This design was run with modified .lib files in place of the original ASAP7 PDK's. Gate delays, capacitances and power were changed (see the excerpt below), so these are not the results of the original ASAP7. The PDK's .lef, .gds and wire RC files are unchanged.

--- src/rtl/mmio_bus_controller.sv ---
// Registered memory-mapped bus controller: base/mask decode, per-slave wait states,
// ready/error handshake. Optional error address capture: MMIO_ERR_CAPTURE_EN.
module mmio_bus_controller #(
  parameter int ADDR_W = 32,
  parameter int DATA_W = 32,
  parameter int N_SLV  = 3,
  parameter logic [N_SLV*ADDR_W-1:0] SLV_BASE = {32'h1001_0000, 32'h1001_0020, 32'h0040_0000},
  parameter logic [N_SLV*ADDR_W-1:0] SLV_MASK = {32'hFFFF_0000, 32'hFFFF_FFF0, 32'hFFFF_0000},
  parameter logic [N_SLV-1:0]        SLV_WORD = 3'b101,
  parameter logic [N_SLV*4-1:0]      WAIT_CYC = {4'd0, 4'd1, 4'd0}
) (
  input  logic                    clk,
  input  logic                    reset,
  input  logic                    cpu_req,
  input  logic                    cpu_we,
  input  logic                    cpu_re,
  input  logic [ADDR_W-1:0]       cpu_adr,
  input  logic [DATA_W-1:0]       cpu_wdata,
  output logic [DATA_W-1:0]       cpu_rdata,
  output logic                    cpu_ready,
  output logic                    cpu_err,
  output logic [N_SLV-1:0]        slv_sel,
  output logic                    slv_we,
  output logic [ADDR_W-1:0]       slv_adr,
  output logic [DATA_W-1:0]       slv_wdata,
  input  logic [N_SLV*DATA_W-1:0] slv_rdata
`ifdef MMIO_ERR_CAPTURE_EN
  ,
  output logic [ADDR_W-1:0]       err_adr,
  output logic                    err_sticky
`endif
);

  typedef enum logic [1:0] {
    ST_IDLE   = 2'b00,
    ST_ACCESS = 2'b01,
    ST_RESP   = 2'b10
  } state_t;

  state_t              state_q;
  logic [3:0]          wait_q;
  logic                we_q;
  logic [N_SLV-1:0]    slv_sel_q;
  logic                slv_we_q;
  logic [ADDR_W-1:0]   slv_adr_q;
  logic [DATA_W-1:0]   slv_wdata_q;
  logic [DATA_W-1:0]   cpu_rdata_q;
  logic                cpu_ready_q;
  logic                cpu_err_q;

  logic [N_SLV-1:0]    match_d;
  logic [N_SLV-1:0]    sel_d;
  logic                word_d;
  logic [ADDR_W-1:0]   mask_d;
  logic [3:0]          wait_d;
  logic [ADDR_W-1:0]   adr_d;
  logic                bad_d;
  logic [DATA_W-1:0]   rdata_d;

`ifdef MMIO_ERR_CAPTURE_EN
  logic [ADDR_W-1:0]   err_adr_q;
  logic                err_sticky_q;
`endif

  // Window decode with lowest-index priority, address translation and read-data mux
  always_comb begin
    match_d = '0;
    word_d  = 1'b0;
    mask_d  = '0;
    wait_d  = 4'd0;
    rdata_d = '0;
    for (int i = 0; i < N_SLV; i++) begin
      match_d[i] = ((cpu_adr & SLV_MASK[i*ADDR_W +: ADDR_W]) == SLV_BASE[i*ADDR_W +: ADDR_W]);
    end
    // isolate the lowest set bit so overlapping windows go to the lowest index
    sel_d = match_d & (~match_d + N_SLV'(1'b1));
    for (int i = 0; i < N_SLV; i++) begin
      word_d  = word_d | (sel_d[i] & SLV_WORD[i]);
      mask_d  = mask_d | ({ADDR_W{sel_d[i]}} & SLV_MASK[i*ADDR_W +: ADDR_W]);
      wait_d  = wait_d | ({4{sel_d[i]}} & WAIT_CYC[i*4 +: 4]);
      rdata_d = rdata_d | ({DATA_W{slv_sel_q[i]}} & slv_rdata[i*DATA_W +: DATA_W]);
    end
    adr_d = word_d ? ((cpu_adr & ~mask_d) >> 2'd2) : cpu_adr;
    bad_d = ~(|match_d) | (word_d & (cpu_adr[1:0] != 2'b00));
  end

  // Bus FSM with all outputs registered
  always_ff @(posedge clk) begin
    if (reset) begin
      state_q     <= ST_IDLE;
      wait_q      <= 4'd0;
      we_q        <= 1'b0;
      slv_sel_q   <= '0;
      slv_we_q    <= 1'b0;
      slv_adr_q   <= '0;
      slv_wdata_q <= '0;
      cpu_rdata_q <= '0;
      cpu_ready_q <= 1'b0;
      cpu_err_q   <= 1'b0;
`ifdef MMIO_ERR_CAPTURE_EN
      err_adr_q    <= '0;
      err_sticky_q <= 1'b0;
`endif
    end else begin
      case (state_q)
        ST_IDLE: begin
          cpu_ready_q <= 1'b0;
          cpu_err_q   <= 1'b0;
          cpu_rdata_q <= '0;
          if (cpu_req && (cpu_we || cpu_re)) begin
            if (bad_d) begin
              state_q     <= ST_RESP;
              cpu_ready_q <= 1'b1;
              cpu_err_q   <= 1'b1;
`ifdef MMIO_ERR_CAPTURE_EN
              err_adr_q    <= cpu_adr;
              err_sticky_q <= 1'b1;
`endif
            end else begin
              state_q     <= ST_ACCESS;
              we_q        <= cpu_we;
              wait_q      <= wait_d;
              slv_sel_q   <= sel_d;
              slv_adr_q   <= adr_d;
              slv_wdata_q <= cpu_wdata;
              slv_we_q    <= cpu_we && (wait_d == 4'd0);
            end
          end
        end
        ST_ACCESS: begin
          if (wait_q == 4'd0) begin
            state_q     <= ST_RESP;
            slv_sel_q   <= '0;
            slv_we_q    <= 1'b0;
            cpu_ready_q <= 1'b1;
            cpu_err_q   <= 1'b0;
            cpu_rdata_q <= we_q ? '0 : rdata_d;
          end else begin
            wait_q   <= wait_q - 4'd1;
            // strobe lands exactly on the cycle whose counter reads zero
            slv_we_q <= we_q && (wait_q == 4'd1);
          end
        end
        ST_RESP: begin
          state_q     <= ST_IDLE;
          cpu_ready_q <= 1'b0;
          cpu_err_q   <= 1'b0;
          cpu_rdata_q <= '0;
        end
        default: begin
          state_q     <= ST_IDLE;
          slv_sel_q   <= '0;
          slv_we_q    <= 1'b0;
          cpu_ready_q <= 1'b0;
          cpu_err_q   <= 1'b0;
          cpu_rdata_q <= '0;
        end
      endcase
    end
  end

  assign cpu_rdata = cpu_rdata_q;
  assign cpu_ready = cpu_ready_q;
  assign cpu_err   = cpu_err_q;
  assign slv_sel   = slv_sel_q;
  assign slv_we    = slv_we_q;
  assign slv_adr   = slv_adr_q;
  assign slv_wdata = slv_wdata_q;
`ifdef MMIO_ERR_CAPTURE_EN
  assign err_adr    = err_adr_q;
  assign err_sticky = err_sticky_q;
`endif

endmodule

--- config.mk ---
export PLATFORM = asap7
export DESIGN_NAME = mmio_bus_controller
export DESIGN_NICKNAME = d
export VERILOG_FILES = /design/src/rtl/mmio_bus_controller.sv
export SDC_FILE = /design/constraint.sdc
export NUM_CORES = 1
export LEC_CHECK = 0
export ABC_AREA = 1
export BUFFER_PORTS_ARGS = -buffer_cell BUFx2_ASAP7_75t_R
export CORE_MARGIN = 1.2
export CORE_UTILIZATION = 45
export CORNER = TC
export DETAILED_ROUTE_END_ITERATION = 10
export GPL_TIMING_DRIVEN = 0
export PLACE_DENSITY = 0.78
export SYNTH_ARGS = -nofsm -noshare
export SYNTH_HDL_FRONTEND = slang
export SYNTH_SLANG_ARGS = --single-unit
export TC_NLDM_LIB_FILES = /design/modified/asap7sc7p5t_AO_RVT_TT_nldm_211120.lib /design/modified/asap7sc7p5t_INVBUF_RVT_TT_nldm_220122.lib /design/modified/asap7sc7p5t_OA_RVT_TT_nldm_211120.lib /design/modified/asap7sc7p5t_SIMPLE_RVT_TT_nldm_211120.lib /design/modified/asap7sc7p5t_SEQ_RVT_TT_nldm_220123.lib
--- constraint.sdc ---
# times in ps, capacitances in fF
create_clock -name clk -period 290 [get_ports clk]
set_input_delay 0 -clock clk [delete_from_list [all_inputs] [get_ports clk]]
set_output_delay 0 -clock clk [all_outputs]
set_load 0.5 [all_outputs]
--- asap7_excerpts/config.mk ---
# Some lines of asap7/config.mk
# A value set with ?= is a default, which the design's own settings replace.
export DONT_USE_CELLS          = *x1p*_ASAP7* *xp*_ASAP7*
export DONT_USE_CELLS          += SDF* ICG*
export MIN_ROUTING_LAYER       ?= M2
export MIN_CLK_ROUTING_LAYER   ?= M4
export MAX_ROUTING_LAYER       ?= M7
--- asap7_excerpts/tech.lef ---
# Some lines of asap7/lef/asap7_tech_1x_201209.lef
LAYER M2
  TYPE ROUTING ;
  DIRECTION HORIZONTAL ;
  WIDTH 0.018 ;
  PITCH 0.045 0.036 ;
END M2
LAYER M3
  TYPE ROUTING ;
  DIRECTION VERTICAL ;
  PITCH 0.036 ;
  WIDTH 0.018 ;
END M3
LAYER M4
  TYPE ROUTING ;
  DIRECTION HORIZONTAL ;
  PITCH 0.048 ;
  WIDTH 0.024 ;
END M4
LAYER M5
  TYPE ROUTING ;
  DIRECTION VERTICAL ;
  PITCH 0.048 ;
  WIDTH 0.024 ;
END M5
LAYER M6
  TYPE ROUTING ;
  DIRECTION HORIZONTAL ;
  PITCH 0.064 ;
  WIDTH 0.032 ;
END M6
LAYER M7
  TYPE ROUTING ;
  DIRECTION VERTICAL ;
  PITCH 0.064 ;
  WIDTH 0.032 ;
  TYPE ROUTING ;
  DIRECTION VERTICAL ;
END M7
# Some lines of asap7/lef/asap7sc7p5t_28_R_1x_220121a.lef
SITE asap7sc7p5t
  CLASS CORE ;
  SIZE 0.054 BY 0.270 ;
END asap7sc7p5t
--- asap7_excerpts/setRC.tcl ---
# Some lines of asap7/setRC.tcl
# kohm/um and fF/um, for estimates until the routed wires are extracted.
set_layer_rc -layer M2 -resistance 4.62311E-02 -capacitance 1.84542E-01
set_layer_rc -layer M3 -resistance 3.63251E-02 -capacitance 1.53955E-01
set_layer_rc -layer M4 -resistance 2.03083E-02 -capacitance 1.89434E-01
set_layer_rc -layer M5 -resistance 1.93005E-02 -capacitance 1.71593E-01
set_layer_rc -layer M6 -resistance 1.18619E-02 -capacitance 1.76146E-01
set_layer_rc -layer M7 -resistance 1.25311E-02 -capacitance 1.47030E-01
set_wire_rc -signal -resistance 3.23151E-02 -capacitance 1.73323E-01
set_wire_rc -clock -resistance 5.13971E-02 -capacitance 1.44549E-01
--- asap7_excerpts/modified/cells.lib ---
/* modified .lib (not the original values) */
/* An excerpt, not the whole library; the values are the modified ones that the flow read. It holds,
   for a selection of cell families, the type with the most total area after synthesis of run 1. It
   also covers part of the worst setup path after layout of run 1. Some of that path's arcs have
   their delay table, with only the index points near the path's slews and loads. Where several
   tables fit an arc's edges, the slowest sets its delay; tables that set no delay on this path are
   left out. The other tables are samples, cut to their first index points. Units and nominal
   conditions, the same in each file, are given once. Everything else is left out. */
/* /design/modified/asap7sc7p5t_AO_RVT_TT_nldm_211120.lib (modified) */
library (asap7sc7p5t_AO_RVT_TT_nldm_211120) {
  delay_model : table_lookup;
  capacitive_load_unit (1,ff);
  leakage_power_unit : "1pW";
  time_unit : "1ps";
  voltage_unit : "1V";
  input_threshold_pct_fall : 50;
  input_threshold_pct_rise : 50;
  nom_voltage : 0.7;
  output_threshold_pct_fall : 50;
  output_threshold_pct_rise : 50;
  slew_lower_threshold_pct_fall : 10;
  slew_lower_threshold_pct_rise : 10;
  slew_upper_threshold_pct_fall : 90;
  slew_upper_threshold_pct_rise : 90;
  lu_table_template (delay_template_7x7_x1) {
    variable_1 : input_net_transition;
    variable_2 : total_output_net_capacitance;
  }
  cell (AO21x1_ASAP7_75t_R) {
    area : 0.08748;
    leakage_power () {
      value : 69.1598;
    }
    pin (Y) {
      direction : output;
      function : "(A1 * A2) + (B)";
      max_capacitance : 46.08;
      timing () {
        related_pin : "B";
        timing_sense : positive_unate;
        timing_type : combinational;
        when : "(!A1 * A2)";
        cell_rise (delay_template_7x7_x1) {
          index_1 ("10, 20");
          index_2 ("0.72, 1.44");
          values ( \
            "14.5837, 17.489", \
            "17.374, 20.2881" \
          );
        }
      }
    }
    pin (A1) {
      direction : input;
      capacitance : 0.67279;
    }
    pin (A2) {
      direction : input;
      capacitance : 0.689724;
    }
    pin (B) {
      direction : input;
      capacitance : 0.690592;
    }
  }
}
/* /design/modified/asap7sc7p5t_INVBUF_RVT_TT_nldm_220122.lib (modified) */
library (asap7sc7p5t_INVBUF_RVT_TT_nldm_211120) {
  lu_table_template (delay_template_7x7_x1) {
    variable_1 : input_net_transition;
    variable_2 : total_output_net_capacitance;
  }
  cell (BUFx2_ASAP7_75t_R) {
    area : 0.0729;
    leakage_power () {
      value : 66.8487;
    }
    pin (Y) {
      direction : output;
      function : "A";
      max_capacitance : 92.16;
      timing () {
        related_pin : "A";
        timing_sense : positive_unate;
        timing_type : combinational;
        cell_rise (delay_template_7x7_x1) {
          index_1 ("10, 20, 40, 80");
          index_2 ("1.44, 2.88, 5.76, 11.52");
          values ( \
            "24.2409, 28.4458, 36.3276, 51.0572", \
            "28.4259, 32.6592, 40.3649, 55.0911", \
            "35.3652, 39.7312, 47.5173, 62.3064", \
            "44.7686, 49.2646, 57.1072, 71.9758" \
          );
        }
      }
    }
    pin (A) {
      direction : input;
      capacitance : 0.502222;
    }
  }
  cell (INVx1_ASAP7_75t_R) {
    area : 0.04374;
    leakage_power () {
      value : 27.6258;
    }
    pin (Y) {
      direction : output;
      function : "!A";
      max_capacitance : 46.08;
      timing () {
        related_pin : "A";
        timing_sense : negative_unate;
        timing_type : combinational;
        cell_rise (delay_template_7x7_x1) {
          index_1 ("20, 40");
          index_2 ("2.88, 5.76");
          values ( \
            "24.9742, 38.2998", \
            "33.3186, 47.155" \
          );
        }
      }
    }
    pin (A) {
      direction : input;
      capacitance : 0.681921;
    }
  }
}
/* /design/modified/asap7sc7p5t_OA_RVT_TT_nldm_211120.lib (modified) */
library (asap7sc7p5t_OA_RVT_TT_nldm_211120) {
  lu_table_template (delay_template_7x7_x1) {
    variable_1 : input_net_transition;
    variable_2 : total_output_net_capacitance;
  }
  power_lut_template (power_template_7x7_x1) {
    variable_1 : input_transition_time;
    variable_2 : total_output_net_capacitance;
  }
  cell (OA21x2_ASAP7_75t_R) {
    area : 0.10206;
    leakage_power () {
      value : 101.359;
    }
    pin (Y) {
      direction : output;
      function : "(A1 * B) + (A2 * B)";
      max_capacitance : 92.16;
      timing () {
        related_pin : "A1";
        timing_sense : positive_unate;
        timing_type : combinational;
        cell_rise (delay_template_7x7_x1) {
          index_1 ("5, 10, 20");
          index_2 ("1.44, 2.88");
          values ( \
            "15.5658, 18.2874", \
            "16.6882, 19.4079", \
            "19.1311, 21.8095" \
          );
        }
      }
      internal_power () {
        related_pin : "B";
        when : "(!A1 * A2)";
        rise_power (power_template_7x7_x1) {
          index_1 ("5, 10");
          index_2 ("1.44, 2.88, 5.76");
          values ( \
            "0.16305, 0.17093, 0.178924", \
            "0.159574, 0.167216, 0.175415" \
          );
        }
      }
    }
    pin (A1) {
      direction : input;
      capacitance : 0.682261;
    }
    pin (A2) {
      direction : input;
      capacitance : 0.719416;
    }
    pin (B) {
      direction : input;
      capacitance : 0.704364;
    }
  }
}
/* /design/modified/asap7sc7p5t_SIMPLE_RVT_TT_nldm_211120.lib (modified) */
library (asap7sc7p5t_SIMPLE_RVT_TT_nldm_211120) {
  lu_table_template (delay_template_7x7_x1) {
    variable_1 : input_net_transition;
    variable_2 : total_output_net_capacitance;
  }
  power_lut_template (power_template_7x7_x1) {
    variable_1 : input_transition_time;
    variable_2 : total_output_net_capacitance;
  }
  cell (AND2x2_ASAP7_75t_R) {
    area : 0.08748;
    leakage_power () {
      value : 80.8844;
    }
    pin (Y) {
      direction : output;
      function : "(A * B)";
      max_capacitance : 92.16;
      timing () {
        related_pin : "B";
        timing_sense : positive_unate;
        timing_type : combinational;
        cell_rise (delay_template_7x7_x1) {
          index_1 ("5, 10, 20");
          index_2 ("1.44, 2.88");
          values ( \
            "21.7139, 25.7597", \
            "23.567, 27.6051", \
            "26.9809, 30.9892" \
          );
        }
      }
      internal_power () {
        related_pin : "B";
        rise_power (power_template_7x7_x1) {
          index_1 ("5, 10");
          index_2 ("1.44, 2.88");
          values ( \
            "0.14358, 0.15008", \
            "0.140806, 0.147235" \
          );
        }
      }
    }
    pin (A) {
      direction : input;
      capacitance : 0.449493;
    }
    pin (B) {
      direction : input;
      capacitance : 0.489479;
    }
  }
  cell (NAND2x1_ASAP7_75t_R) {
    area : 0.08748;
    leakage_power () {
      value : 71.1637;
    }
    pin (Y) {
      direction : output;
      function : "(!A) + (!B)";
      max_capacitance : 46.08;
      timing () {
        related_pin : "A";
        timing_sense : negative_unate;
        timing_type : combinational;
        cell_rise (delay_template_7x7_x1) {
          index_1 ("5, 10, 20");
          index_2 ("0.72, 1.44");
          values ( \
            "14.2166, 18.2776", \
            "16.5667, 20.761", \
            "21.5785, 25.6937" \
          );
        }
      }
    }
    pin (A) {
      direction : input;
      capacitance : 0.950576;
    }
    pin (B) {
      direction : input;
      capacitance : 0.950718;
    }
  }
  cell (NOR2x1_ASAP7_75t_R) {
    area : 0.08748;
    leakage_power () {
      value : 42.6727;
    }
    pin (Y) {
      direction : output;
      function : "(!A * !B)";
      max_capacitance : 46.08;
      timing () {
        related_pin : "A";
        timing_sense : negative_unate;
        timing_type : combinational;
        cell_rise (delay_template_7x7_x1) {
          index_1 ("5, 10, 20");
          index_2 ("0.72, 1.44, 2.88");
          values ( \
            "7.59685, 9.89336, 14.4175", \
            "8.8276, 11.1422, 15.6899", \
            "10.7817, 13.3573, 17.9294" \
          );
        }
      }
    }
    pin (A) {
      direction : input;
      capacitance : 1.08147;
    }
    pin (B) {
      direction : input;
      capacitance : 1.09855;
    }
  }
  cell (OR3x1_ASAP7_75t_R) {
    area : 0.08748;
    leakage_power () {
      value : 61.2476;
    }
    pin (Y) {
      direction : output;
      function : "(A) + (B) + (C)";
      max_capacitance : 46.08;
      timing () {
        related_pin : "A";
        timing_sense : positive_unate;
        timing_type : combinational;
        cell_rise (delay_template_7x7_x1) {
          index_1 ("5, 10");
          index_2 ("0.72, 1.44, 2.88");
          values ( \
            "11.309, 13.9102, 18.8536", \
            "12.7333, 15.3297, 20.2808" \
          );
        }
      }
    }
    pin (A) {
      direction : input;
      capacitance : 0.538273;
    }
    pin (B) {
      direction : input;
      capacitance : 0.503286;
    }
    pin (C) {
      direction : input;
      capacitance : 0.503547;
    }
  }
}
/* /design/modified/asap7sc7p5t_SEQ_RVT_TT_nldm_220123.lib (modified) */
library (asap7sc7p5t_SEQ_RVT_TT_nldm_220123) {
  lu_table_template (delay_template_7x7) {
    variable_1 : input_net_transition;
    variable_2 : total_output_net_capacitance;
  }
  power_lut_template (passive_power_template_7x1) {
    variable_1 : input_transition_time;
  }
  cell (DFFHQNx1_ASAP7_75t_R) {
    area : 0.2916;
    leakage_power () {
      value : 114.868;
    }
    pin (QN) {
      direction : output;
      function : "IQN";
      max_capacitance : 46.08;
      timing () {
        related_pin : "CLK";
        timing_sense : non_unate;
        timing_type : rising_edge;
        cell_fall (delay_template_7x7) {
          index_1 ("40, 80");
          index_2 ("0.72, 1.44");
          values ( \
            "67.8136, 74.1354", \
            "77.1402, 83.4965" \
          );
        }
      }
    }
    pin (CLK) {
      direction : input;
      capacitance : 0.446252;
      internal_power () {
        when : "(!D * !QN)";
        fall_power (passive_power_template_7x1) {
          index_1 ("5, 10, 20");
          values ( \
            "0.372994, 0.370763, 0.366929" \
          );
        }
      }
    }
    pin (D) {
      direction : input;
      capacitance : 0.525293;
    }
    ff (IQN,IQNN) {
      clocked_on : "CLK";
      next_state : "!D";
    }
  }
}
The following results are with the modified .lib, not the original.
# After elaboration in Yosys (flattened, before gate mapping)
# Index checks and enable logic that the tools add are counted.
[word_totals]
inputBits = 165
elab_cells = 80
out_inout_bits = 102
regBits = 109
[op_classes]
eq_ne = 10
n_mux = 24
n_reduce_logical = 16
n_bitwise = 18
add_sub_neg = 2
[op_table]
columns = ["cell", "count"]
rows = [
  ["bitwise AND 32 bit", 4],
  ["bitwise OR 32 bit", 4],
  ["2-to-1 mux 32 bit", 2],
  ["inverter 32 bit", 1],
  ["equality test 28 x 25 -> 1 bit (second input constant)", 1],
  ["equality test 16 x 13 -> 1 bit (second input constant)", 1],
  ["equality test 16 x 7 -> 1 bit (second input constant)", 1],
  ["2-to-1 mux 4 bit", 3],
  ["2-to-1 mux 3 bit", 3],
  ["one-hot mux 3 bit (3 select lines)", 1],
  ["zero test 4 bit", 2],
  ["inequality test 2 bit (second input constant)", 4],
  ["one-hot mux 4 bit (2 select lines)", 1],
  ["AND reduction 4 bit", 2],
  ["2-to-1 mux 1 bit", 7],
  ["2-to-1 mux 2 bit", 3],
  ["AND reduction 3 bit", 2],
  ["equality test 4 x 1 -> 1 bit (second input constant)", 1],
  ["inverter 1 bit", 4],
  ["one-hot mux 1 bit (2 select lines)", 2],
  ["one-hot mux 2 bit (2 select lines)", 1],
  ["nonzero test 2 bit", 2],
  ["subtractor 4 x 1 -> 4 bit (second input constant)", 1],
  ["adder 3 x 1 -> 3 bit (second input constant)", 1],
  ["13 further kinds", 16],
]

# Logic depth before layout (Yosys ltp)
# Gate-level depths: netlist of run 1.
[logic_depth]
ltp_word = 10
depth_mapped = 12
depth_no_buf = 11

# Worst setup path before layout of run 1
# No wires, ideal clock.
[synth_timing]
path_kind = "register -> register"
startpoint = "reg state_q[0]"
endpoint = "reg wait_q[0]"
path_stages_with_launch = 9
t_required_ps = 265.3
t_arrival_ps = 286.1
setup_time_ps = 24.7
period_less_slack_ps = 310.8
path_buffers = 0
path_slack_ps = -20.8
cell_sequence = "DFFHQNx1 > INVx2 > NAND2x1 > INVx2 > NAND2x2 > NAND2x1 > OAI21x1 > NAND2x1 > AOI21x1"
[synth_between]
elab_chain_cells = 3
elab_cells_between_ends = 8
[synth_lines]
columns = ["element", "line", "rtl"]
rows = [
  ["start: declaration", "40", "state_t state_q;"],
  ["start signal: assignment", "90", "state_q <= ST_IDLE;"],
  ["start signal: assignment", "112", "state_q <= ST_RESP;"],
  ["start signal: assignment", "120", "state_q <= ST_ACCESS;"],
  ["equality test 2 x 1 -> 1 bit or zero test 2 bit (tied branches)", "105", "case (state_q)"],
  ["inequality test 2 bit (no source line) or nonzero test 2 bit (tied branches)", "n/a", ""],
  ["AND reduction 4 bit (no source line)", "n/a", ""],
  ["end signal: assignment", "122", "wait_q <= wait_d;"],
  ["end signal: assignment", "139", "wait_q <= wait_q - 4'd1;"],
  ["end: declaration", "41", "logic [3:0] wait_q;"],
]
# Several ways; a longest one is shown, not always the timed one.
# A chain may end at the register's enable or synchronous reset.

# Worst setup path in the final report of run 1
[layout_timing]
startpoint = "reg slv_sel_q[2], in the netlist slv_sel[2]"
endpoint = "reg cpu_rdata_q[13], in the netlist cpu_rdata[13]"
[layout_between]
elab_chain_cells = 3
[layout_lines]
columns = ["element", "line", "rtl"]
rows = [
  ["start: declaration", "43", "logic [N_SLV-1:0] slv_sel_q;"],
  ["start signal: assignment", "123", "slv_sel_q <= sel_d;"],
  ["bitwise AND 32 bit", "81", "rdata_d = rdata_d | ({DATA_W{slv_sel_q[i]}} & slv_rdata[i*DATA_W +: DATA_W]);"],
  ["bitwise OR 32 bit", "81", ""],
  ["2-to-1 mux 32 bit", "137", "cpu_rdata_q <= we_q ? '0 : rdata_d;"],
  ["end signal: assignment", "137", ""],
  ["end: declaration", "47", "logic [DATA_W-1:0] cpu_rdata_q;"],
]
# No other way between the ends.

# The excerpt's cells in the synthesized netlist of run 1
[synth_cells_by_type]
columns = ["lib_cell", "count", "total_area_um2"]
rows = [
  ["DFFHQNx1", 109, 31.784],
  ["OA21x2", 106, 10.818],
  ["AND2x2", 74, 6.474],
  ["AO21x1", 65, 5.686],
  ["INVx1", 119, 5.205],
  ["NOR2x1", 36, 3.149],
  ["BUFx2", 28, 2.041],
  ["NAND2x1", 16, 1.400],
  ["OR3x1", 4, 0.350],
  ["types not in the excerpt (15)", 104, 14.274],
  ["total", 661, 81.181],
]

# Slew, load and delay along the final worst setup path of run 1
# Loads are pin plus wire capacitance. Wire resistance can move a delay away from a plain table lookup.
[layout_path_start]
path_kind = "register -> register"
launch_clk_at_ps = 88.7
[layout_path_arcs]
columns = ["lib_cell", "arc", "edges", "wire_delay_in_ps", "in_slew_ps", "fanout", "load_fF", "cell_delay_ps", "out_arrival_ps"]
rows = [
  ["DFFHQNx1", "CLK -> QN", "rise -> fall", 0.0, 42.1, 1, 0.80, 69.0, 157.7],
  ["INVx1", "A -> Y", "fall -> rise", 0.1, 23.0, 7, 5.09, 36.0, 193.7],
  ["BUFx2", "A -> Y", "rise -> rise", 1.2, 59.4, 10, 6.78, 54.2, 249.2],
  ["AO22x1", "A1 -> Y", "rise -> rise", 1.3, 45.9, 1, 1.66, 32.3, 282.7],
  ["AO21x1", "B -> Y", "rise -> rise", 0.3, 19.9, 1, 0.86, 17.9, 300.8],
  ["BUFx2", "A -> Y", "rise -> rise", 0.1, 12.1, 1, 0.82, 23.3, 324.2],
  ["AO21x1", "A1 -> Y", "rise -> rise", 0.1, 10.3, 1, 1.03, 18.2, 342.5],
  ["AND2x2", "B -> Y", "rise -> rise", 0.2, 13.0, 1, 0.69, 22.5, 365.2],
]
[layout_capture]
t_arrival_ps = 365.2
t_required_ps = 367.5
path_slack_ps = 2.3

The following results are with the modified .lib, not the original.
==> summary.txt, run 1 <==
Synthesis
  • Ys async rst share: 0%
  • Register bit count reported by yosys: between 100 and 150
  • Area fraction in and, or, nand and nor cells after synthesis: 20.2%
  • Complex-gate fraction of the synthesized area: about 30%
  • Post-synth cell types: 24
  • Post-Syn Instances: 661
  • Sequential share of the synthesized area: between 30% and 40%
  • Synth Cell Area: 81.2 sq um
  • Syn avg cell area: roughly 0.12 sq um
  • XOR/XNOR share of the synthesized area: 0%
  • Adder-cell share of the synthesized area: 0%
  • Largest family of logic cells by synthesized area: compound AO/OA/AOI/OAI gates
  • Post-Syn Nets: ~830
  • Yosys warns: 1
  • Ys flop type: DFFHQNx1

Timing
  • Slew at the pin with the worst max-slew slack: 76.6 ps
  • Fmax: 3480 MHz
  • Setup violators final: 0
  • Worst Hold Slack: 4.15 ps
  • Worst Skew: between 9 and 10 ps
  • Rel. slew slack: approximately three quarters
  • Final hold violation count: 0
  • Post-layout min period: around 290 ps
  • Period utilization: 99.2%
  • Fin. max-slew vios: 0
  • Sum Neg Setup Slack: 0 ps

Clock network
  • Max Buffers Root-to-Sink: 2
  • CTS sink cnt: 109
  • Worst-Skew Late Latency: 93 ps
  • Worst-path clk slew: between 40 and 50 ps
  • Cts bufs inserted: 9
  • CTS tree: built
  • H-tree levels: 3
  • CTS root buf: BUFx4

Worst setup path
  • Worst Path Arrival: about 370 ps
  • Crit-path max FO: 10
  • CP Capture Type: flop
  • Critical path class: flop to flop
  • Worst EP required: around 370 ps
  • CP Launch Type: flop

Floorplanning
  • Row count: roughly 50
  • Core ar.: around 180 sq um
  • Die ar.: approximately 250 sq um
  • Die W: between 15 and 20 um
  • Starting Density: 46.0%
  • Die Span Y: 15.8 um
  • IO Count: around 270

Layout
  • Most frequent cells in the layout: BUFx2 (674), INVx1 (117), DFFHQNx1 (109)
  • Fin cells: between 1,000 and 1,500
  • Ant. Diodes: 0
  • Fraction of layout cells with a size suffix above 1: a little over two thirds
  • Most common cell after layout, fill and taps aside: BUFx2
  • Syn-to-layout area delta: 66.7%
  • Nets@finish: around 1,500
  • Cell area after layout: 135 sq um

Min path
  • Worst min-delay path class: input port to flop

Power and ir drop
  • Static leakage power: between 70 and 80 nW
  • Total power per unit cell area: 4800 mW/mm^2
  • Worst IR drop on VDD: 2.51 mV

Global route
  • Vias in the first global route: roughly 7,600
  • Largest net degree at the start of global routing: 23
  • First-pass GRT wire length: 3530 um
  • Gr ovfl total: 0
  • Gr usage total: between 10% and 20%

Outcome
  • Status: finished clean

Placed design
  • Placed cells: 1,025
  • Post-DP HPWL: 1580 um
  • Port Buf Inserts: 266
  • Placer Congestion: 0.558
  • DP Area: roughly 100 sq um

Detailed routing
  • DRC Markers: 0
  • WL/cell: 1.93 um
  • Pre-antenna DRT Iters: 3
  • DR iter-0 viols: 67
  • Vias: between 8,000 and 9,000
  • Total wire length: ~2800 um
  • Via/cell ratio: 6.03
  • Post-route ant nets: 0

Job
  • Max Cap Violations: 0
layer usage:
layer	wire length [um]	global-route usage (%)	up-vias	part of all wire, %
M1	-	-	3451	-
M2	885	21.9	4411	32
M3	1400	22.3	647	51
M4	341	5.51	142	12
M5	136	3.40	0	4.9
M6	0	0	0	0
M7	0	0	-	0
stage by stage:
| stage | total power, mW | setup slack, ps | util [%] |
|---|---|---|---|
| floorplan | 0.338 | -4.17 | - |
| global placement | 0.373 | -25.9 | 58.7 |
| detailed placement | 0.374 | -28.3 | 58.7 |
| CTS | 0.616 | 0.170 | 69.1 |
| global route | 0.669 | -1.43 | 76.7 |
| finish | 0.650 | 2.31 | 76.7 |
registers in the layout, summed over array words and instances (netlist names):
signal,cells
cpu_rdata,32
slv_wdata,32
slv_sel,3
cpu_err,1
wait_q,4
slv_we,1
slv_adr,32
cpu_ready,1
state_q,2
we_q,1
cells by family after synthesis:
logic type      after synthesis
compound gates              229
flops                       109
simple gates                160
buf+inv                     163
cell type report:
class	instances	area, sq um
inverters	123	5.47
multi-input cells	389	40.3
repair buffers	660	48.2
fillers	766	41.1
well taps	98	2.86
clock buffers	9	0.919
flip-flops and latches	109	31.8
clock inverters	7	1.62
plain buffers	40	4.23
what timing repair did:
item | CTS | global route
resized for setup | 10 | 8
hold endpoints to repair | 92 | 69
setup endpoints to repair | 40 | 36
gates cloned | 0 | 1
hold buffers | 210 | 177
pin swaps | 2 | 1
setup buffers | 4 | 2
worst max-delay path, cell delays in order, from the launching register on:
cell and delay, ps:
DFFHQNx1 69, INVx1 36, BUFx2 54, AO22x1 32, AO21x1 18, BUFx2 23, AO21x1 18, AND2x2 23
cells in the mapped netlist (all sizes together) (6+ instances only):
cell type    n  area [sq um]
INV        123          5.44
DFFHQN     109          31.8
OA21       106          10.8
AND2        74          6.47
AO21        65          5.69
NOR2        41          3.88
BUF         40          3.82
AO22        32          4.20
NAND2       19          1.84
AND3        18          3.44
OAI21       18          2.10
AOI21        6         0.700
path summary, 6_finish.rpt:
check	endpoint	from	slack, ps	cells after the start
max reg2reg	cpu_rdata[13]	slv_sel[2]	2	7
max	cpu_rdata[13]	slv_sel[2]	2	7
min	slv_sel[2]	cpu_adr[19]	4	8
min reg2reg	slv_we	slv_we	72	3
power breakdown:
part	internal [mW]	switching, mW
Clock	0.0475	0.179
Combinational	0.0719	0.0636
Sequential	0.287	0.000900
Total	0.407	0.243
(Power assumes the default switching activity.)
==> inputs of run 2 (changes only) <==
--- a/config.mk
+++ b/config.mk
@@ -7,6 +7,7 @@
 export LEC_CHECK = 0
 export ABC_AREA = 1
 export BUFFER_PORTS_ARGS = -buffer_cell BUFx2_ASAP7_75t_R
+export CORE_ASPECT_RATIO = 0.9
 export CORE_MARGIN = 1.2
 export CORE_UTILIZATION = 45
 export CORNER = TC
The following results are with the modified .lib, not the original.
==> run 2 against run 1 <==
Net effect:
- highest routed layer unchanged
- critical path type unchanged
- hold slack worse by 1.7 ps
- sequential power hardly changed
- clock skew is 1.6 ps lower
- power is 0.56% lower
- combinational power hardly changed
- register-to-register slack worse by 2 ps
==> summary.txt, run 2 (synthesis gave the netlist of run 1 again) <==
Floorplanning
  • Core ar.: 175 sq um (was 176 sq um)
  • Row count: 46 (was 49)
  • IO Count: 267 (unchanged)
  • Die Span Y: 15.1 um (was 15.8 um)
  • Starting Density: 46.4% (was 46.0%)
  • Die W: 16.6 um (was 15.8 um)
  • Die ar.: 251 sq um (about the same)

Layout
  • Ant. Diodes: 0 (unchanged)
  • Cell area after layout: 134 sq um (was 135 sq um)
  • Most common cell after layout, fill and taps aside: BUFx2 (unchanged)
  • Most frequent cells in the layout: BUFx2 (659), INVx1 (118), DFFHQNx1 (109) (was BUFx2 (674), INVx1 (117), DFFHQNx1 (109))
  • Fraction of layout cells with a size suffix above 1: 69.3% (was 69.8%)
  • Nets@finish: 1,482 (was 1,497)
  • Syn-to-layout area delta: 64.9% (was 66.7%)
  • Fin util: 76.5% (was 76.7%)

Worst setup path
  • CP Launch Type: flop (unchanged)
  • Worst reg2reg path depth: 7 (unchanged)
  • Worst Path Arrival: 365 ps (about the same)
  • FF-to-FF End: cpu_rdata[27] (was cpu_rdata[13])
  • Critical path's slowest cell: DFFHQNx1 (unchanged)
  • Worst EP required: 365 ps (was 368 ps)
  • RR Startpoint: wait_q[2] (was slv_sel[2])
  • CP bufs+invs: 3 (unchanged)
  • CP Capture Type: flop (unchanged)
  • Critical path class: flop to flop (unchanged)
  • Critical path's top delay family: buffers and inverters (unchanged)
  • Crit-path max FO: 10 (unchanged)
  • CP peak stage delay: 76 ps (was 69 ps)
  • R2R Setup Slk: 0.3 ps (was 2 ps)
  • Critical path cell sequence: INVx1 > OR3x1 > BUFx6f > NOR2x1 > BUFx3 > AO21x1 > AND2x2 (was INVx1 > BUFx2 > AO22x1 > AO21x1 > BUFx2 > AO21x1 > AND2x2)

Power and ir drop
  • Comb pwr share: 20.7% (was 20.9%)
  • Clk pwr share: 34.7% (was 34.8%)
  • Power Internal: 0.405 mW (was 0.407 mW)
  • Worst IR drop on VDD: 3.04 mV (was 2.51 mV)
  • Static leakage power: 76.7 nW (was 77.6 nW)
  • Sw Share: 37.3% (was 37.4%)
  • Sequential share of power: 44.6% (was 44.4%)
  • Total power per unit cell area: 4830 mW/mm^2 (was 4800 mW/mm^2)
  • Switching pwr: 0.241 mW (was 0.243 mW)

Placed design
  • Port Buf Inserts: 266 (unchanged)
  • Post-DP HPWL: 1620 um (was 1580 um)
  • Placer Congestion: 0.545 (was 0.558)
  • DP Area: 103 sq um (was 104 sq um)
  • Pre-CTS setup slack: -28.1 ps (was -28.3 ps)

Global route
  • First-pass GRT wire length: 3590 um (was 3530 um)
  • Gr usage total: 11.0% (was 10.9%)
  • Gr ovfl total: 0 (unchanged)
  • Largest net degree at the start of global routing: 23 (unchanged)
  • Vias in the first global route: 7,375 (was 7,576)

Detailed routing
  • Total wire length: 2750 um (was 2760 um)
  • Pre-antenna DRT Iters: 4 (was 3)
  • Via/cell ratio: 6.13 (was 6.03)
  • DR iter-0 viols: 98 (was 67)
  • WL M2: 872 um (was 885 um)
  • DRC Markers: 0 (unchanged)
  • Post-route ant nets: 0 (unchanged)
  • M3 wire len: 1330 um (was 1400 um)
  • M4 WL post-DR: 394 um (was 341 um)
  • WL/cell: 1.95 um (was 1.93 um)
  • Vias: 8,667 (was 8,651)

Clock network
  • CTS sink cnt: 109 (unchanged)
  • CTS tree: built (unchanged)
  • Worst-path clk slew: 46 ps (was 42 ps)
  • Cts bufs inserted: 9 (unchanged)
  • CTS root buf: BUFx4 (unchanged)
  • Max Buffers Root-to-Sink: 2 (unchanged)
  • H-tree levels: 3 (unchanged)
  • Worst-Skew Late Latency: 91 ps (was 93 ps)

Timing
  • Post-layout min period: 290 ps (was 288 ps)
  • Worst Skew: 8.25 ps (was 9.82 ps)
  • Fin. max-slew vios: 0 (unchanged)
  • Unrepaired setup endpoints after global routing: yes
  • Slew at the pin with the worst max-slew slack: 75.6 ps (was 76.6 ps)
  • Final hold violation count: 0 (unchanged)
  • Rel. slew slack: 76.4% (was 76.1%)
  • Period utilization: 99.9% (was 99.2%)
  • Fmax: 3450 MHz (was 3480 MHz)
  • Final WS setup: 0.332 ps (was 2.31 ps)
  • Setup violators final: 0 (unchanged)
  • Worst Hold Slack: 2.49 ps (was 4.15 ps)
  • Sum Neg Setup Slack: 0 ps (unchanged)

Job
  • Max Cap Violations: 0 (unchanged)

Min path
  • Worst min-delay path class: input port to flop (unchanged)
  • Hold-critical path endpoint: slv_sel[2] (unchanged)
  • Hold depth: 8 (unchanged)
  • Min-delay src: cpu_adr[27] (was cpu_adr[19])

Outcome
  • Status: finished clean (unchanged)
## run 2: changes by cell type in the layout (fill, tap and decap cells not counted)
cell	change
BUFx2	-15
BUFx3	+2
BUFx4f	+1
BUFx6f	-3
INVx1	+1
INVx2	-1
INVx5	-1
INVx6	+1
NOR2x1	+1
NOR2x2	-1
## run 2: worst max-delay path by stage
stage / startpoint / cells past startpoint / end
floorplan: state_q[0] / 8 / wait_q[0]
global placement: state_q[0] / 8 / slv_sel[0]
detailed placement: state_q[0] / 8 / slv_sel[0]
CTS: slv_sel[0] / 3 / slv_sel[0]
global route: wait_q[2] / 7 / cpu_rdata[31]
finish: wait_q[2] / 7 / cpu_rdata[27]
## run 2: layout make-up
type / instances / area [sq um]
repair buffers: 645 / 47.2
fillers: 755 / 41.2
multi-input cells: 389 / 40.2
flip-flops and latches: 109 / 31.8
inverters: 123 / 5.45
plain buffers: 40 / 4.04
well taps: 92 / 2.68
clock inverters: 7 / 1.63
clock buffers: 9 / 0.919
## run 2: power groups by stage
stage / clock, mW / sequential, mW / combinational (mW)
after CTS: 0.224 / 0.288 / 0.103
after global placement: 0 / 0.302 / 0.0713
after detailed placement: 0 / 0.302 / 0.0716
after floorplan: 0 / 0.302 / 0.0361
final: 0.224 / 0.288 / 0.134
after global routing: 0.237 / 0.288 / 0.140
## run 2: worst reg2reg max path, stage by stage (launching register included)
cell	delay (ps)
DFFHQNx1	76
INVx1	26
OR3x1	31
BUFx6f	28
NOR2x1	22
BUFx3	46
AO21x1	24
AND2x2	22
## run 2: what timing repair did
item / 4_1_cts / 5_1_grt
hold buffers: 210 / 162
endpoints found under the setup margin: 39 / 35
setup buffers: 4 / 3
endpoints found under the hold margin: 92 / 71
pin swaps: 2 / 1
gates cloned: 0 / 0
resized for setup: 5 / 5
## run 2: layer usage
layer	GRT usage [%]	share of wire, %	vias up
M5	3.85	5.5	0
M2	22.6	32	4346
M3	21.4	48	746
M1	-	-	3421
M4	5.92	14	154
M7	0	0	-
M6	0	0	0
## run 2: metrics by stage
stage | instances | total power [mW]
after floorplan | 661 | 0.338
after global placement | 1019 | 0.373
after detailed placement | 1019 | 0.373
after CTS | 1249 | 0.615
after global routing | 1414 | 0.665
final | 1414 | 0.646
==> inputs of run 3 (changes only) <==
--- a/config.mk
+++ b/config.mk
@@ -5,11 +5,11 @@
 export SDC_FILE = /design/constraint.sdc
 export NUM_CORES = 1
 export LEC_CHECK = 0
-export ABC_AREA = 1
+export ABC_AREA = 0
 export BUFFER_PORTS_ARGS = -buffer_cell BUFx2_ASAP7_75t_R
 export CORE_ASPECT_RATIO = 0.9
 export CORE_MARGIN = 1.2
-export CORE_UTILIZATION = 45
+export CORE_UTILIZATION = 44
 export CORNER = TC
 export DETAILED_ROUTE_END_ITERATION = 10
 export GPL_TIMING_DRIVEN = 0
The following results are with the modified .lib, not the original.
==> run 3 against run 2 <==
Net effect:
- via count rose by 0.25%
- synthesized area down 7.0%
- clock power about the same
- first-iteration DRC count increased by 97%
- wire length rose by 3.5%
- synthesized cell count fell by 12%
- sequential power about the same
- setup slack gained 0.17 ps
- clock skew fell by 0.98 ps
- critical path depth increased by 1
- sequential cell count unchanged
- global-route usage is 0.19 points higher
- largest cell class unchanged
- largest power group unchanged
==> summary.txt, run 3 <==
Outcome
  • Status: finished clean (unchanged)

Power and ir drop
  • Static leakage power: 71.6 nW (was 76.7 nW)
  • Total power per unit cell area: 4760 mW/mm^2 (was 4830 mW/mm^2)
  • Worst IR drop on VDD: 3.30 mV (was 3.04 mV)

Min path
  • Worst min-delay path class: input port to flop (unchanged)
  • Hold depth: 6 (was 8)

Synthesis
  • Post-Syn Instances: 582 (was 661)
  • Area fraction of the dominant cell type after synthesis: 42.1% (was 39.2%)
  • Ys async rst share: 0% (unchanged)
  • Cell taking the most area after synthesis: DFFHQNx1 (unchanged)
  • Register bit count reported by yosys: 109 (unchanged)
  • Syn avg cell area: 0.130 sq um (was 0.123 sq um)
  • Top area cells in the synthesized netlist: DFFHQNx1 (42%), AO222x2 (7.4%), INVx1 (7.1%) (was DFFHQNx1 (39%), OA21x2 (13%), AND2x2 (8.0%))
  • Synth Cell Area: 75.5 sq um (was 81.2 sq um)
  • Post-Syn Nets: 747 (was 826)
  • Sequential share of the synthesized area: 42.1% (was 39.2%)
  • Post-synth cell types: 31 (was 24)
  • Most frequent cell after synthesis: INVx1 (unchanged)
  • Yosys warns: 1 (unchanged)
  • Post-synth top cells: INVx1 (122), DFFHQNx1 (109), NAND2x1 (51) (was INVx1 (119), DFFHQNx1 (109), OA21x2 (106))
  • Ys flop type: DFFHQNx1 (unchanged)

Layout
  • Syn-to-layout area delta: 71.4% (was 64.9%)
  • Most common cell after layout, fill and taps aside: BUFx2 (unchanged)
  • Multi-input logic area: 34.6 sq um (was 40.2 sq um)
  • Fraction of layout cells with a size suffix above 1: 68.4% (was 69.3%)
  • Cell area after layout: 129 sq um (was 134 sq um)
  • Most frequent cells in the layout: BUFx2 (660), INVx1 (120), DFFHQNx1 (109) (was BUFx2 (659), INVx1 (118), DFFHQNx1 (109))
  • Ant. Diodes: 0 (unchanged)
  • Seq. cell area: 31.8 sq um (unchanged)
  • Layout fillers: 714 (was 755)
  • Nets@finish: 1,415 (was 1,482)

Worst setup path
  • CP Launch Type: flop (unchanged)
  • Worst EP required: 366 ps (was 365 ps)
  • Critical path class: flop to flop (unchanged)
  • CP Capture Type: flop (unchanged)
  • Worst reg2reg path depth: 8 (was 7)
  • Worst Path Arrival: 366 ps (was 365 ps)
  • Crit-path max FO: 8 (was 10)

Timing
  • Fin. max-slew vios: 0 (unchanged)
  • Post-layout min period: 289 ps (was 290 ps)
  • Slew at the pin with the worst max-slew slack: 99.3 ps (was 75.6 ps)
  • Unrepaired setup endpoints after global routing: yes (unchanged)
  • Fmax: 3450 MHz (about the same)
  • Setup violators final: 0 (unchanged)
  • Period utilization: 99.8% (was 99.9%)
  • Final hold violation count: 0 (unchanged)
  • Final WS setup: 0.505 ps (was 0.332 ps)
  • Rel. slew slack: 69.0% (was 76.4%)
  • Worst Skew: 7.28 ps (was 8.25 ps)

Clock network
  • Max Buffers Root-to-Sink: 2 (unchanged)
  • Cts bufs inserted: 9 (unchanged)
  • CTS tree: built (unchanged)
  • CTS root buf: BUFx4 (unchanged)
  • CTS sink cnt: 109 (unchanged)
  • Worst-path clk slew: 41 ps (was 46 ps)
  • H-tree levels: 3 (unchanged)
  • Worst-Skew Late Latency: 89 ps (was 91 ps)

Placed design
  • Placer Congestion: 0.567 (was 0.545)
  • Post-DP HPWL: 1550 um (was 1620 um)
  • DP Area: 97.6 sq um (was 103 sq um)
  • Port Buf Inserts: 265 (was 266)
  • Pre-CTS setup slack: -17.7 ps (was -28.1 ps)

Floorplanning
  • Die ar.: 240 sq um (was 251 sq um)
  • Row count: 45 (was 46)
  • Die Span Y: 14.8 um (was 15.1 um)
  • Die W: 16.2 um (was 16.6 um)
  • Starting Density: 45.3% (was 46.4%)
  • IO Count: 267 (unchanged)
  • Core ar.: 167 sq um (was 175 sq um)

Detailed routing
  • Pre-antenna DRT Iters: 4 (unchanged)
  • DR iter-0 viols: 193 (was 98)
  • Vias: 8,689 (was 8,667)
  • Post-route ant nets: 0 (unchanged)
  • WL/cell: 2.12 um (was 1.95 um)
  • Total wire length: 2850 um (was 2750 um)
  • DRC Markers: 0 (unchanged)
  • Via/cell ratio: 6.46 (was 6.13)

Global route
  • Vias in the first global route: 7,167 (was 7,375)
  • Largest net degree at the start of global routing: 20 (was 23)
  • Gr ovfl total: 0 (unchanged)
  • First-pass GRT wire length: 3510 um (was 3590 um)
  • Gr usage total: 11.2% (was 11.0%)

Job
  • Max Cap Violations: 0 (unchanged)
run 3: final cells by class:
type / instances / area share [%]
clock inverter: 5 / 0.699
multi-input combinational: 310 / 26.8
clock buffer: 11 / 1.14
inverter: 122 / 4.15
buffer: 41 / 3.36
timing repair buffer: 657 / 37.3
tap: 90 / 2.03
sequential: 109 / 24.6
run 3: what timing repair did:
| action | in CTS | in global routing |
|---|---|---|
| setup endpoints to repair | 87 | 60 |
| hold endpoints to repair | 93 | 84 |
| pin swaps | 1 | 0 |
| hold buffers | 193 | 184 |
| resized for setup | 21 | 14 |
| gates cloned | 5 | 1 |
| setup buffers | 5 | 7 |
run 3: logic make-up (layout without fill, tap and decap cells):
kind of cell           count (synthesis)  after routing  synth area share (%)
AOI/OAI and AO/OA                    149            150                  25.9
buffers and inverters                164            836                  12.4
and+or+nand+nor                      160            160                  19.6
DFF                                  109            109                  42.1
run 3: metrics by stage:
stage | TNS [ps] | cells | hold slack [ps] | power, mW | utilization [%]
finish | 0 | 1345 | 5.19 | 0.616 | 77.6
global route | -90.7 | 1345 | 0.930 | 0.634 | 77.6
CTS | -1.08 | 1156 | -34.1 | 0.584 | 69.2
detailed placement | -690 | 937 | 29.3 | 0.347 | 58.5
global placement | -637 | 937 | 29.3 | 0.347 | 58.5
floorplan | 0 | 582 | 9.64 | 0.316 | -
run 3: power breakdown:
part	switching, mW	internal, mW
combinational	0.0492	0.0583
sequential	0.000424	0.286
clock	0.156	0.0658
total	0.205	0.411
run 3: worst max-delay path: stages, from the launching register on:
cell and delay [ps]:
DFFHQNx1 73, BUFx6f 28, AND2x4 23, AND2x4 27
OAI21x1 22, BUFx3 36, BUFx12f 25, NAND2x1 16
OA211x2 23
run 3: routing by layer:
layer	routed length [um]	vias to the layer above	share of wire (%)	global-route usage [%]
M1	-	3316	-	-
M7	0	-	0	0
M2	892	4416	31	22.9
M4	413	152	15	6.97
M5	150	4	5.3	3.17
M3	1390	801	49	21.8
M6	0	0	0	0
run 3: worst paths after layout:
| kind | slack [ps] | start | to |
|---|---|---|---|
| max reg2reg | 0.5 | state_q[0] | slv_wdata[3] |
| min | 5 | cpu_adr[17] | slv_sel[1] |
| min reg2reg | 71 | slv_adr[27] | slv_adr[27] |
| max | 0.5 | state_q[0] | slv_wdata[3] |
